**config.mk**
```make
export PLATFORM = ihp-sg13g2
export DESIGN_NAME = serial_adder_32
export DESIGN_NICKNAME = d
export VERILOG_FILES = /design/src/rtl/adder_pkg.sv /design/src/rtl/adder_chunk.sv /design/src/rtl/serial_adder_32.sv
export SDC_FILE = /design/constraint.sdc
export NUM_CORES = 1
export LEC_CHECK = 0
export ABC_CLOCK_PERIOD_IN_PS = 1100
export BUFFER_PORTS_ARGS = -buffer_cell sg13g2_buf_2
export CAP_MARGIN = 10
export CORE_ASPECT_RATIO = 1.1
export CORE_MARGIN = 20
export CORE_UTILIZATION = 58
export CTS_BUF_LIST = sg13g2_buf_8
export CTS_CLUSTER_SIZE = 4
export DETAILED_ROUTE_END_ITERATION = 10
export HOLD_SLACK_MARGIN = 0.06
export PLACE_DENSITY = 0.83
export SLEW_MARGIN = 25
export SYNTH_ARGS = -nofsm -noshare
export SYNTH_HDL_FRONTEND = slang
export SYNTH_SLANG_ARGS = --single-unit
```
**constraint.sdc**
```tcl
create_clock -name clk -period 1.1 [get_ports clk]
set_input_delay 0.165 -clock clk [delete_from_list [all_inputs] [get_ports clk]]
set_output_delay 0.165 -clock clk [all_outputs]
set_load 0.05 [all_outputs]
```
**src/rtl/adder_pkg.sv**
```systemverilog
// Shared definitions for the serial adder family: FSM states, default
// geometry and the counter-width helper.
package adder_pkg;

    typedef enum logic [1:0] {
        IDLE = 2'd0,
        RUN  = 2'd1,
        DONE = 2'd2
    } state_t;

    localparam int WIDTH_DEF = 32;
    localparam int STEP_DEF  = 1;

    // Ceiling log2, never less than 1 so a counter always has a bit.
    function automatic int clog2_min1(input int value);
        int w;
        w = 1;
        while ((1 << w) < value) begin
            w = w + 1;
        end
        return w;
    endfunction

endpackage

```
**src/rtl/adder_chunk.sv**
```systemverilog
// Combinational STEP-bit ripple adder built from single-bit full adders.
// c_msb exposes the carry into the top bit so the caller can form signed
// overflow on the final chunk.
module adder_chunk #(
    parameter int STEP = 1
) (
    input  logic [STEP-1:0] a,
    input  logic [STEP-1:0] b,
    input  logic            ci,
    output logic [STEP-1:0] sum,
    output logic            co,
    output logic            c_msb
);

    logic [STEP:0] c_s;

    assign c_s[0] = ci;

    for (genvar i = 0; i < STEP; i++) begin : g_fa
        assign sum[i]   = a[i] ^ b[i] ^ c_s[i];
        assign c_s[i+1] = (a[i] & b[i]) | (c_s[i] & (a[i] ^ b[i]));
    end

    assign co    = c_s[STEP];
    assign c_msb = c_s[STEP-1];

endmodule

```
**src/rtl/serial_adder_32.sv**
```systemverilog
// Bit-serial adder: resolves STEP bits per clock, LSB first, behind a
// start/busy/done handshake. Results are registered and held until the
// next operation completes.
module serial_adder_32
    import adder_pkg::*;
#(
    parameter int WIDTH = WIDTH_DEF,
    parameter int STEP  = STEP_DEF
) (
    input  logic             clk,
    input  logic             rst_n,
    input  logic             start,
    input  logic [WIDTH-1:0] x,
    input  logic [WIDTH-1:0] y,
    input  logic             cin,
    output logic             busy,
    output logic             done,
    output logic [WIDTH-1:0] s,
    output logic             cout,
    output logic             ovf
);

    localparam int              N        = WIDTH / STEP;
    localparam int              CNT_W    = clog2_min1(N);
    localparam logic [CNT_W-1:0] LAST_CNT = CNT_W'(N - 1);
    localparam logic [CNT_W-1:0] CNT_ONE  = CNT_W'(1);
    localparam logic [CNT_W-1:0] CNT_ZERO = CNT_W'(0);

    state_t           state_r;
    state_t           state_next_s;
    logic [CNT_W-1:0] cnt_r;
    logic [WIDTH-1:0] x_sh_r;
    logic [WIDTH-1:0] y_sh_r;
    logic [WIDTH-1:0] s_sh_r;
    logic             carry_r;
    logic [WIDTH-1:0] s_r;
    logic             cout_r;
    logic             ovf_r;
    logic             busy_r;
    logic             done_r;

    logic             accept_s;
    logic             last_s;
    logic [STEP-1:0]  sum_chunk_s;
    logic             chunk_co_s;
    logic             chunk_cmsb_s;
    logic [WIDTH-1:0] s_shift_s;

    adder_chunk #(
        .STEP (STEP)
    ) u_chunk (
        .a     (x_sh_r[STEP-1:0]),
        .b     (y_sh_r[STEP-1:0]),
        .ci    (carry_r),
        .sum   (sum_chunk_s),
        .co    (chunk_co_s),
        .c_msb (chunk_cmsb_s)
    );

    // New chunk enters at the top; after N shifts chunk 0 sits at the LSBs.
    assign s_shift_s = {sum_chunk_s, s_sh_r[WIDTH-1:STEP]};

    // State register.
    always_ff @(posedge clk) begin
        if (!rst_n) begin
            state_r <= IDLE;
        end else begin
            state_r <= state_next_s;
        end
    end

    // Next-state logic plus accept/last-chunk strobes.
    always_comb begin
        state_next_s = state_r;
        accept_s     = 1'b0;
        last_s       = 1'b0;
        case (state_r)
            IDLE: begin
                if (start) begin
                    accept_s     = 1'b1;
                    state_next_s = RUN;
                end else begin
                    state_next_s = IDLE;
                end
            end
            RUN: begin
                if (cnt_r == LAST_CNT) begin
                    last_s       = 1'b1;
                    state_next_s = DONE;
                end else begin
                    state_next_s = RUN;
                end
            end
            DONE: begin
                // Back-to-back issue is accepted straight from DONE.
                if (start) begin
                    accept_s     = 1'b1;
                    state_next_s = RUN;
                end else begin
                    state_next_s = IDLE;
                end
            end
            default: begin
                state_next_s = IDLE;
            end
        endcase
    end

    // Operand and partial-sum shift registers, carry register and chunk counter.
    always_ff @(posedge clk) begin
        if (!rst_n) begin
            x_sh_r  <= {WIDTH{1'b0}};
            y_sh_r  <= {WIDTH{1'b0}};
            s_sh_r  <= {WIDTH{1'b0}};
            carry_r <= 1'b0;
            cnt_r   <= CNT_ZERO;
        end else if (accept_s) begin
            x_sh_r  <= x;
            y_sh_r  <= y;
            carry_r <= cin;
            cnt_r   <= CNT_ZERO;
        end else if (state_r == RUN) begin
            x_sh_r  <= x_sh_r >> STEP;
            y_sh_r  <= y_sh_r >> STEP;
            s_sh_r  <= s_shift_s;
            carry_r <= chunk_co_s;
            cnt_r   <= cnt_r + CNT_ONE;
        end else begin
            x_sh_r  <= x_sh_r;
            y_sh_r  <= y_sh_r;
            s_sh_r  <= s_sh_r;
            carry_r <= carry_r;
            cnt_r   <= cnt_r;
        end
    end

    // Registered handshake and result outputs; results move only on the last chunk.
    always_ff @(posedge clk) begin
        if (!rst_n) begin
            busy_r <= 1'b0;
            done_r <= 1'b0;
            s_r    <= {WIDTH{1'b0}};
            cout_r <= 1'b0;
            ovf_r  <= 1'b0;
        end else begin
            busy_r <= (state_next_s == RUN);
            done_r <= (state_next_s == DONE);
            if (last_s) begin
                s_r    <= s_shift_s;
                cout_r <= chunk_co_s;
                ovf_r  <= chunk_cmsb_s ^ chunk_co_s;
            end else begin
                s_r    <= s_r;
                cout_r <= cout_r;
                ovf_r  <= ovf_r;
            end
        end
    end

    assign busy = busy_r;
    assign done = done_r;
    assign s    = s_r;
    assign cout = cout_r;
    assign ovf  = ovf_r;

endmodule

```
==> results of run 1 <==
==> cell type report <==
| class | count | share of cell area |
|---|---|---|
| clock inverter | 10 | 0.00335 |
| inverter | 1 | 0.000335 |
| tie | 137 | 0.0612 |
| timing repair buffer | 236 | 0.162 |
| clock buffer | 49 | 0.0711 |
| sequential | 137 | 0.413 |
| multi-input combinational | 482 | 0.288 |
==> flip-flops by register name, indices dropped and copies added (netlist names) <==
name     cells
cout         1
s_sh_r      31
s           32
carry_r      1
ovf          1
cnt_r        5
state_r      2
y_sh_r      32
x_sh_r      32
==> how the worst max path moves through the flow <==
stage / end / cells past startpoint / slack (ns)
global route: s[21] / 7 / -0.04
detailed placement: s[11] / 6 / -0.01
CTS: s[9] / 6 / 0.001
finish: s[18] / 7 / 0.01
floorplan: s[25] / 7 / 0.04
global placement: s_sh_r[4] / 6 / 0.07
==> power by group through the flow <==
stage,Combinational (W),Sequential [W],Clock [W]
after floorplan,0.000644,0.00712,0
after global placement,0.000859,0.00713,0
after detailed placement,0.000889,0.00714,0
after CTS,0.000971,0.00709,0.00495
after global routing,0.00111,0.00711,0.00520
final,0.00102,0.00709,0.00494
==> cell usage after synthesis <==
| library cell | count | area (µm²) |
|---|---|---|
| sg13g2_a21oi_1 | 60 | 544 |
| sg13g2_a21oi_2 | 9 | 131 |
| sg13g2_a22oi_1 | 4 | 43.4 |
| sg13g2_and2_1 | 1 | 9.07 |
| sg13g2_and3_1 | 2 | 25.4 |
| sg13g2_buf_1 | 19 | 138 |
| sg13g2_buf_16 | 3 | 136 |
| sg13g2_buf_2 | 13 | 118 |
| sg13g2_buf_4 | 1 | 14.5 |
| sg13g2_buf_8 | 15 | 354 |
| sg13g2_dfrbpq_1 | 137 | 6710 |
| sg13g2_inv_1 | 1 | 5.44 |
| sg13g2_mux2_1 | 61 | 1110 |
| sg13g2_nand2_1 | 93 | 675 |
| sg13g2_nand2_2 | 10 | 109 |
| sg13g2_nand2b_1 | 34 | 308 |
| sg13g2_nand2b_2 | 1 | 14.5 |
| sg13g2_nand3_1 | 1 | 9.07 |
| sg13g2_nand3b_1 | 1 | 12.7 |
| sg13g2_nand4_1 | 1 | 10.9 |
| sg13g2_nor2_1 | 130 | 943 |
| sg13g2_nor2_2 | 1 | 10.9 |
| sg13g2_nor2b_2 | 2 | 25.4 |
| sg13g2_nor3_1 | 61 | 553 |
| sg13g2_nor3_2 | 2 | 32.7 |
| sg13g2_o21ai_1 | 1 | 9.07 |
| sg13g2_tiehi | 1 | 7.26 |
| sg13g2_xnor2_1 | 5 | 72.6 |
| sg13g2_xor2_1 | 2 | 29.0 |
==> metrics by stage <==
stage	hold slack, ns	instance area, µm²
after floorplan	0.252	13100
after global placement	0.287	14300
after detailed placement	0.289	14300
after CTS	0.0604	16100
after global routing	0.0564	16300
final	0.0742	16300
==> critical path, delay by kind of cell, from the launching register on <==
kind                   cells  cell delay [ns]
and+or+nand+nor            3             0.36
buffers and inverters      3             0.31
AOI/OAI and AO/OA          1             0.07
DFF                        1             0.19
==> logic make-up after synthesis <==
kind of cell    synth area share
xor+xnor                 0.00836
flops                      0.552
compound gates            0.0598
mux                       0.0910
other cells             0.000597
simple gates               0.225
buf+inv                   0.0630
==> per-layer routing <==
layer	up-vias	wire, µm	share of wire
Metal1	2952	-	-
Metal2	2425	14000	0.59
Metal3	153	8890	0.38
Metal4	3	766	0.032
Metal5	-	12	0.00051
==> timing repair <==
item                                    4_1_cts  5_1_grt
hold buffers                                 32        3
cloned                                        0        0
setup buffers                                 2        3
pin swaps                                     2        1
endpoints found under the setup margin        5       66
gates resized for setup                       0       22
hold endpoints to repair                     33        3
==> summary by stage, run 1 <==
Worst setup path
The largest individual stage delay along the critical path comes from the cell sg13g2_dfrbpq_2. In this run the critical register-to-register path is captured at s[18]. The maximum net fanout on the critical path is 7. On the worst path, the slowest cell contributes a delay of 0.19 ns. The element type at the critical path start is a flop. The launch instance of the worst register-to-register path is state_r[1]. Tracing the worst setup path back leads to its startpoint at state_r[1]. The critical path is of the reg -> reg type. For the worst setup path, the data required time is between 1 and 1.5 ns. Setup slack on the worst reg-to-reg path comes out at approximately 0.015 ns. The worst setup path is captured at a flop. Walking the worst path, the cells encountered are nand2b_2 > nor3_2 > buf_8 > buf_2 > buf_8 > nand2b_1 > a21oi_1. The path depth of the worst reg2reg path is 7. The most frequent cell on the critical path is sg13g2_buf_8. The data arrival at the endpoint of the critical path is about 1.3 ns.

Cells and area
In the layout the commonest cells are 137 x sg13g2_tiehi, 135 x sg13g2_dfrbpq_1, 130 x sg13g2_nor2_1. Leaving out fill and tap cells, the most frequent cell in the layout is sg13g2_tiehi. Fill cells in the final layout number between 700 and 800. Once layout is complete, the utilization of the core stands at 0.800.

Registers take ~6700 µm². The area of the multi-input gates is around 4700 µm². The layout cell share with drive strength beyond 1 is 0.220. The final layout contains approximately 1,100 nets. The number of cells in the finished layout apart from fillers is approximately 1,100. The number of diodes added for antenna fixing is 0. Relative to the synthesized area, the layout overhead comes to 33.6%.

Timing
The worst path needs approximately 1.1 ns of the cycle, external delays included. The remaining max-slew budget at the tightest pin is 0.925. The share of the clock period used by the worst path is 0.986.

The final number of max-transition violations is 0. The max-fanout violation count is 1. Setup slack on the critical path of the routed design comes to 0.0149 ns.

For this run, the top clock speed supported by timing is between 900 and 1000 MHz. For the final database, setup skew stands at roughly 0.011 ns. The setup TNS is 0 ns. Setup repair after global routing could not meet its margin everywhere.

The final-report hold violation count is 0. Setup violations remaining at the end of the flow were counted as 0. The pin slew with the least headroom to its limit is approximately 0.19 ns.

Drt
The average routed wire per standard cell is around 23 µm. The iteration-0 DRC count of the detailed router is around 450. The first TritonRoute pass finished after 5 iterations. After detailed routing, the number of vias per cell comes to 5.26. The routed design has about 24,000 µm of wire. The final route contains roughly 5,500 vias. For this run, design rule violations remaining after detail routing come to 0. The number of nets with antenna violations after detailed routing is 0.

Power and ir drop
The internal portion of the total power is approximately 0.011 W. Power spread over the standard cell area amounts to about 800 nW/µm². Of the total power, the share spent switching nets is 0.171. The standby leakage power is around 380 nW. The maximum ir drop on the vdd rail is around 9000 µV. The relative contribution of the clock network to total power is 0.378. The combinational power share is 0.078. The analysis attributes to net switching a power of between 0.002 and 0.0025 W. The power consumption is between 0.01 and 0.015 W. Of the total power, registers draw 0.544.

Place
The congestion estimate from routability-driven global placement came to 0.541. The cell count after placement is about 950. Detailed placement finished with a half-perimeter wire length of between 15,000 and 20,000 µm. Before CTS, the worst setup slack after placement is -0.0105 ns. The number of port buffers is ~100.

Floorplan
The die is roughly 190 µm tall. The initial utilization of the core area, before any placement, comes to 0.599. The number of I/O pins is 104. The floorplan step set the die width to roughly 180 µm. The area of the die is 34,200 µm². The area inside the core boundary is roughly 20,000 µm². The well tap count is 0. After floorplanning, the core was divided into 39 placement rows.

Synthesis
The sequential area share after synthesis is 0.552. For this run, the number of Yosys warnings is 1. After synthesis the netlist holds a flip-flop and latch count of ~140. The per-instance average area after synthesis is 18.1 µm². The synthesized area is between 10,000 and 15,000 µm². In this run, distinct cell masters in the synthesized netlist total 29. In the synthesized netlist, the number of instances is 672.

Hold path
The path class of the lowest-slack min-delay path is in -> reg. The cell count of the worst hold path is 3. The start point of the worst min-delay path is x[9]. The worst hold path terminates at x_sh_r[9].

GRT
Summed over all layers, the global routing overflow is 0. The Metal2 usage is 0.270. The first global-routing pass estimated ~37,000 µm of wire. The number of global-route vias before repair is approximately 5,700. The global routing usage on Metal4 is 0.00133.

The global-route Metal3 utilization is 0.127. Entering global routing, the biggest net connects 17 pins. For this run, the total global-route usage over all layers was measured as 0.0953. The number of antenna violations at the first check in global routing is 0.

After global routing, the most crowded layer is Metal2.

Clocking
TritonCTS built the clock tree. At the later pin of the worst-skew pair, clock insertion delay measures between 0.3 and 0.4 ns. The H-tree depth is 5. Clock-pin slew was measured on the worst setup and hold paths at 0.03 ns.

The number of buffers inserted during clock tree synthesis is 49. The cell sitting at the root of the clock tree is a sg13g2_buf_8. The CTS sink count is 137.

In this run the deepest clock path goes through 3 buffers.

Outcome
The run finished, with violations left. The final reports fail on fanout limit.

Flow run
Across the run, the number of max-cap violations was 0.
No activity file was read; power rests on OpenSTA's default activity.
==> run 2, diff against run 1 <==
- CAP_MARGIN: 10 -> 20
- SETUP_SLACK_MARGIN: unset -> 0.2
==> run 2 against run 1 <==
  * Largest cell class unchanged
  * Global-route usage rose by 0.19 points
  * Critical path type unchanged
  * Final cell count did not move
  * Clock power barely moved
  * Power rose by 1.7%
  * The run still ends with fanout limit unresolved
  * Critical endpoint is now y_sh_r[11]
==> summary by stage, run 2 (synthesized netlist as in run 1, its figures left out) <==
Drt
Using the TritonRoute via totals, the vias-per-cell ratio works out to ~5.6. After detailed routing, the average wire length per cell comes to around 25 µm. The post-route DRC violation count is 0. Summed over all layers, the routed wires come to 26,600 µm. For this run, the detailed router's first-pass iteration total came to 4.

In this run the remaining antenna-violating nets after routing total 0. The detailed router finished its first iteration with between 300 and 400 violations. The routed layout has about 6,000 vias.

GRT
The number of antenna violations at the first check in global routing is 0. The first global-routing pass estimated 38,500 µm of wire. The pin count of the biggest net entering global routing is 17. The remaining global-route overflow is 0. The number of global-route vias before repair is slightly below 6,000. The overall global routing resource usage is 0.0972.

Place
Summed over all nets, the half-perimeter wirelength after detailed placement is 16,800 µm. Prior to clock tree synthesis, the placed netlist has a worst setup slack of roughly 0.033 ns. The number of port buffers is roughly 100.

The final weighted congestion in routability-driven placement is 0.501.

Floorplan
The area of the die is between 30,000 and 40,000 µm². The overall die height is between 150 and 200 µm. The total area inside the core boundary comes to approximately 20,000 µm². The number of I/O pins is around 100. The design received a total of 0 well taps at floorplan. The number of rows in the core area is 39. The horizontal die dimension is about 180 µm. For this configuration, the core starts out at a cell density of 0.599.

Hold path
In this run the worst hold path is classified as in -> reg.

Outcome
The checks that failed: fanout limit. The flow ran to the end, but the final reports show violations.

Timing
The post-layout minimum cycle time is ~1.1 ns. At the pin with the least slew margin, the transition time is between 0.2 and 0.25 ns. Clock skew on the completed layout was measured at 0.0106 ns.

On the final layout, the worst hold slack is 0.0767 ns. The worst-case setup margin in the final layout is 0.0296 ns. In the finished design, the share of the clock period the worst path needs comes to 0.973.

The count of endpoints failing setup in the final report is 0. In this run the tightest slew margin relative to its limit is 0.915. The max-fanout violation count is 1.

Setup repair after global routing could not meet its margin everywhere. The final-report hold violation count came to 0. The final number of max-transition violations is 0.

The top achievable clock speed is 934 MHz.

Worst setup path
The element type at the critical path start is a flop. The maximum net fanout on the critical path is 6. The element type at the critical path end is a flop. The data arrival at the endpoint of the critical path is 1.24 ns. The capturing point of the worst reg2reg path is y_sh_r[11]. The end point of the critical path is y_sh_r[11]. The worst-case register-to-register setup slack is ~0.030 ns.

The launch instance of the worst register-to-register path is state_r[0]. The worst register-to-register path has a depth of 6. The worst setup path is of the reg -> reg kind.

The critical path data required time is between 1 and 1.5 ns. The timing startpoint of the critical path is state_r[0].

Clocking
The TritonCTS clock tree is built. The clock transition at the registers of the reported paths is 0.03 ns. The H-tree generated during clock tree synthesis spans 5 levels.

No sink is reached through more buffers than the 3 on the longest clock path. In this run, CTS created clock tree buffers numbering roughly 50. The insertion delay of the later-clocked pin in the worst-skew pair is about 0.3 ns. The clock root buffer master is sg13g2_buf_8. The CTS sink count is between 100 and 150.

Power and ir drop
Of the total power, registers draw 0.535. Summing internal, switching and leakage power gives ~0.013 W. The switching power is 0.00233 W. The power density relative to cell area is around 760 nW/µm². The standby leakage power is roughly 360 nW. The combinational power share is 0.093. The maximum ir drop on the vdd rail is between 10,000 and 15,000 µV.

Of the total power, the clock network draws 0.372. The switching part of the total is 0.176. The internal power of the cells totals around 0.011 W.

Cells and area
After the last flow step, the layout net total stands at 1,113. Of the cells placed in the final design, the portion with a size suffix greater than 1 is 0.339. The area of all sequential standard cells is between 6000 and 7000 µm². The filler cells instantiated in the layout total 610.

0 antenna diodes ended up in the layout. The layout overhead on the synthesized area is 43.0%. The most common cell after layout, fill and taps aside is sg13g2_tiehi. The multi-input combinational cells in the finished layout cover a total of 5180 µm². Leaving out fill and tap cells, the most frequent cells in the layout are 137 x sg13g2_tiehi, 131 x sg13g2_dfrbpq_1, 114 x sg13g2_buf_2. At the end of the flow the core is filled with cells to 0.856.

Flow run
Max-cap violations in this run came to 0.
==> run 2: changes by cell type in the layout (fill, tap and decap cells not counted), sizes merged <==
| cell | before | now |
|---|---|---|
| buf | 250 | 257 |
| dlygate4sd3 | 35 | 29 |
| inv | 11 | 10 |
==> run 2: worst min-delay path by stage <==
stage / start / to / slack [ns] / cells past startpoint
after floorplan: rst_n / x_sh_r[31] / 0.26 / 1
after global placement: s[1] / s[1] / 0.29 / 2
after detailed placement: s[14] / s[14] / 0.29 / 2
after CTS: y[25] / y_sh_r[25] / 0.06 / 3
after global routing: y[18] / y_sh_r[18] / 0.06 / 3
final: y[3] / y_sh_r[3] / 0.08 / 3
==> run 2: worst max-delay path: stages, from the launching register on <==
cell and delay [ns]:
sg13g2_dfrbpq_2 0.21, sg13g2_nor2b_2 0.19, sg13g2_buf_8 0.14, sg13g2_buf_8 0.08, sg13g2_mux2_1 0.16, sg13g2_nor2_1 0.10, sg13g2_nor3_1 0.06
==> run 2: what timing repair did <==
action	in CTS	in global routing
setup buffers	9	9
setup endpoints to repair	128	137
resized for setup	95	100
pin swaps	16	26
hold buffers	25	4
endpoints found under the hold margin	26	4
==> run 2: stage by stage <==
stage	cell area, µm²	TNS (ns)	instances
final	17400	0	1052
after global placement	14300	0	947
after floorplan	13300	0	808
after CTS	16700	0	1039
after detailed placement	14300	0	947
after global routing	17400	-0.0210	1052
==> run 2: area by class of cell <==
| cell class | count | area share |
|---|---|---|
| Timing Repair Buffer | 237 | 0.189 |
| Clock inverter | 9 | 0.00282 |
| Clock buffer | 49 | 0.0665 |
| Inverter | 1 | 0.000313 |
| Tie cell | 137 | 0.0572 |
| Sequential cell | 137 | 0.387 |
| Multi-Input combinational cell | 482 | 0.298 |
==> run 2: per-layer routing <==
metal | routed length, µm | vias up | GRT usage
Metal2 | 15600 | 2722 | 0.267
Metal4 | 770 | 4 | 0.00186
Metal3 | 10300 | 157 | 0.135
Metal1 | - | 2959 | -
Metal5 | 8 | - | 0
==> run 2: power by group through the flow <==
stage | Clock (W) | Combinational, W | Sequential [W]
CTS | 0.00492 | 0.00108 | 0.00710
detailed placement | 0 | 0.000880 | 0.00715
global route | 0.00520 | 0.00133 | 0.00711
floorplan | 0 | 0.000671 | 0.00712
global placement | 0 | 0.000852 | 0.00714
finish | 0.00493 | 0.00124 | 0.00710
==> run 3, diff against run 2 <==
- PLACE_DENSITY: 0.83 -> 0.89
- SYNTH_HIERARCHICAL: unset -> 1
==> run 3 against run 2 <==
  * The flow finishes with violations (fanout limit, setup timing)
  * Clock power increased by 5.5%
  * Critical path depth did not move
  * Utilization is 5.5 points higher
  * Sequential power about the same
  * Sequential share of layout area decreased by 2.7 points
  * Power rose by 5.9%
  * Synthesized area up 1.9%
  * Fmax decreased by 11%
  * Worst hold slack gained 0.0018 ns
  * Critical endpoint is now y_sh_r[10]
  * Largest power group unchanged
  * Highest routed layer unchanged
==> summary by stage, run 3 <==
Power and ir drop
Of the total power, the clock network draws 0.370. The switching part of the total is 0.200. The maximum ir drop on the vdd rail is slightly below 8000 µV. Of the total power, combinational logic draws 0.127. In this run the power density over the cells is 751 nW/µm².

The standby leakage power is 351 nW. The analysis attributes to net switching a power of between 0.002 and 0.003 W. The internal portion of total power is ~0.011 W. The share of total power dissipated in sequential elements is 0.503.

Synthesis
Counting distinct cell types in the post-synthesis netlist gives 26. The biggest area contributor in the post-synthesis netlist is sg13g2_dfrbpq_1. Summing every instance area after synthesis gives approximately 12,000 µm². The number of register bits inferred by synthesis is approximately 140.

The Yosys step of the flow raised 4 warnings. The sequential area share after synthesis is 0.542. The primary flip-flop cell chosen by synthesis mapping is sg13g2_dfrbpq_1. After synthesis, the cell types taking the most area are sg13g2_dfrbpq_1 54%, sg13g2_mux2_1 14%, sg13g2_a21oi_1 7.2%, sg13g2_and2_1 5.0%, sg13g2_o21ai_1 4.5%.

The synthesized instance count is between 600 and 700. The most numerous cell in the Yosys netlist is sg13g2_dfrbpq_1. Of the post-synthesis cell area, the dominant cell type holds 0.542. The commonest cells after synthesis are 137 x sg13g2_dfrbpq_1, 98 x sg13g2_a21oi_1, 97 x sg13g2_mux2_1.

The per-instance average area after synthesis is roughly 18 µm².

Place
After detailed placement, the design holds a cell count of 955. Routability-driven placement finished with a final weighted congestion of 0.495. The number of port buffers is 103. Detailed placement finished with a half-perimeter wire length of about 16,000 µm.

Clocking
The maximum clock insertion buffer count is 3. CTS saw around 140 sinks. The clock reaches the later pin of the worst-skew pair after ~0.32 ns. The clock transition at the registers of the reported paths is 0.03 ns.

The clock root buffer master is sg13g2_buf_8. The H-tree depth is 5. The number of buffers inserted during clock tree synthesis is 49. TritonCTS built the clock tree.

Cells and area
The layout cell share with drive strength beyond 1 is 0.332. The number of cells in the finished layout apart from fillers is 1,078. Leaving out fill and tap cells, the most frequent cells in the layout are 137 x sg13g2_tiehi, 130 x sg13g2_dfrbpq_1, 114 x sg13g2_buf_2. The most common cell after layout, fill and taps aside is sg13g2_tiehi. The layout overhead on the synthesized area is 50.9%. The number of antenna diodes in the final layout is 0. At the end of the flow, the number of nets in the layout was 1,138. The core occupancy in the finished layout is 0.911.

GRT
For this run, the total global-route usage over all layers was measured as 0.117. The number of global-route vias before repair is 6,224. The number of antenna violations at the first check in global routing is 0. The first-pass GRT wire length is 45,400 µm. The pin count of the biggest net entering global routing is 17.

After global routing the overflow that remains totals 0.

Drt
The total routed wire length on the Metal2 layer is slightly above 20,000 µm. Before antenna repair, the detailed router went through 5 iterations. The total number of vias is between 7,000 and 8,000. In the detailed route, the total length drawn on Metal4 is between 5000 and 6000 µm. The routed design uses 14,200 µm of Metal3 wire. The post-detailed-route via-to-cell ratio is between 6 and 7. In this run, the number of DRC markers left after iteration 0 of detailed routing was about 860. The average routed wire per standard cell is 37.4 µm.

The overall routed net length is roughly 40,000 µm. The post-route DRC violation count is 0. In this run the remaining antenna-violating nets after routing total 0.

Timing
For the pin with the worst max-slew slack, the measured transition is between 0.2 and 0.3 ns. The max-fanout violation count is 1. The maximum clock skew at final layout is 0.0174 ns. Of the available clock period, the critical path in the final layout requires 1.09. Across all setup checks in the final design, the least slack found is -0.102 ns. The final number of max-transition violations is 0.

The top achievable clock speed is 832 MHz. The final-report hold violation count is 0. The count of endpoints failing setup in the final report is 3. Setup repair after global routing could not meet its margin everywhere.

Measured against its own limit, the worst slew margin works out to 0.886. The smallest clock period supported by the final layout is computed as 1.20 ns.

Worst setup path
The element type at the critical path start is a flop. The critical path is of the reg -> reg type. The maximum net fanout on the critical path is 5. The element type at the critical path end is a flop. The data arrival at the endpoint of the critical path is around 1.4 ns. At the worst endpoint, the required time is 1.25 ns.

Floorplan
The number of rows in the core area is 39. The overall die height is 193 µm. The horizontal die dimension is 179 µm. The well tap count is 0. The core region is between 20,000 and 25,000 µm².

The area of the die is approximately 35,000 µm². The initial core utilization is 0.604. The number of I/O pins is approximately 100.

Hold path
The path class of the lowest-slack min-delay path is in -> reg.

Outcome
The flow ran to the end, but the final reports show violations. The checks that failed: fanout limit, setup timing.

Flow run
The number of max-cap violations is 0.
## run 3: path summary, 6_finish.rpt
check / start / end / slack [ns] / cells past startpoint
setup / recovery: state_r[0] / y_sh_r[10] / -0.10 / 6
hold / removal: x[24] / x_sh_r[24] / 0.08 / 3
setup reg to reg: state_r[0] / y_sh_r[10] / -0.10 / 6
hold reg to reg: s_sh_r[6] / s_sh_r[5] / 0.32 / 2
## run 3: through the flow
stage          hold slack, ns  setup TNS [ns]  setup WS (ns)  area, µm²  total power [W]
6_report               0.0784          -0.157         -0.102      18700           0.0141
5_1_grt                0.0629          -0.559         -0.121      18700           0.0143
2_1_floorplan           0.268               0         0.0926      13400          0.00772
3_3_place_gp            0.289               0         0.0440      14600          0.00799
3_5_place_dp            0.298         -0.0189        -0.0115      14600          0.00802
4_1_cts                0.0603               0         0.0844      17400           0.0133
## run 3: cell type report
| class | count | area [µm²] |
|---|---|---|
| repair buffers | 258 | 4280 |
| multi-input cells | 423 | 5140 |
| clock buffers | 49 | 1160 |
| inverters | 64 | 350 |
| clock inverters | 10 | 54.4 |
| fillers | 409 | 1820 |
| tie cells | 137 | 994 |
| flip-flops and latches | 137 | 6720 |
## run 3: layer usage
metal / up-vias / GRT usage / share of wire
Metal1: 3033 / - / -
Metal3: 627 / 0.152 / 0.35
Metal5: - / 0 / 0.0040
Metal2: 3576 / 0.329 / 0.50
Metal4: 41 / 0.00757 / 0.14
## run 3: cell families (layout without fill, tap and decap cells)
group                     Yosys count  count (layout)  synth area share
buffers and inverters             119             381            0.0829
xor gates and xnor gates            5               5           0.00586
other                               1             137          0.000586
and+or+nand+nor                   158             158             0.107
muxes                              97              97             0.142
AOI/OAI and AO/OA                 163             163             0.120
DFF                               137             137             0.542
## run 3: power groups by stage
stage | registers (W) | clock network [W] | logic [W]
6_report | 0.00707 | 0.00520 | 0.00178
5_1_grt | 0.00708 | 0.00540 | 0.00185
4_1_cts | 0.00706 | 0.00494 | 0.00129
3_5_place_dp | 0.00711 | 0 | 0.000915
3_3_place_gp | 0.00710 | 0 | 0.000890
2_1_floorplan | 0.00710 | 0 | 0.000624
## run 3: worst max-delay path, stage by stage (launching register included)
cell	delay [ns]
sg13g2_dfrbpq_2	0.20
sg13g2_nor2b_2	0.17
sg13g2_buf_2	0.12
sg13g2_buf_8	0.10
sg13g2_buf_1	0.09
sg13g2_mux2_1	0.19
sg13g2_a21oi_1	0.16
## run 3: what timing repair did
item | in CTS | in global routing
gates resized for setup | 137 | 136
hold endpoints to repair | 7 | 3
cloned | 0 | 0
setup endpoints to repair | 136 | 137
hold buffers | 7 | 3
setup buffers | 34 | 20
pin swaps | 70 | 52
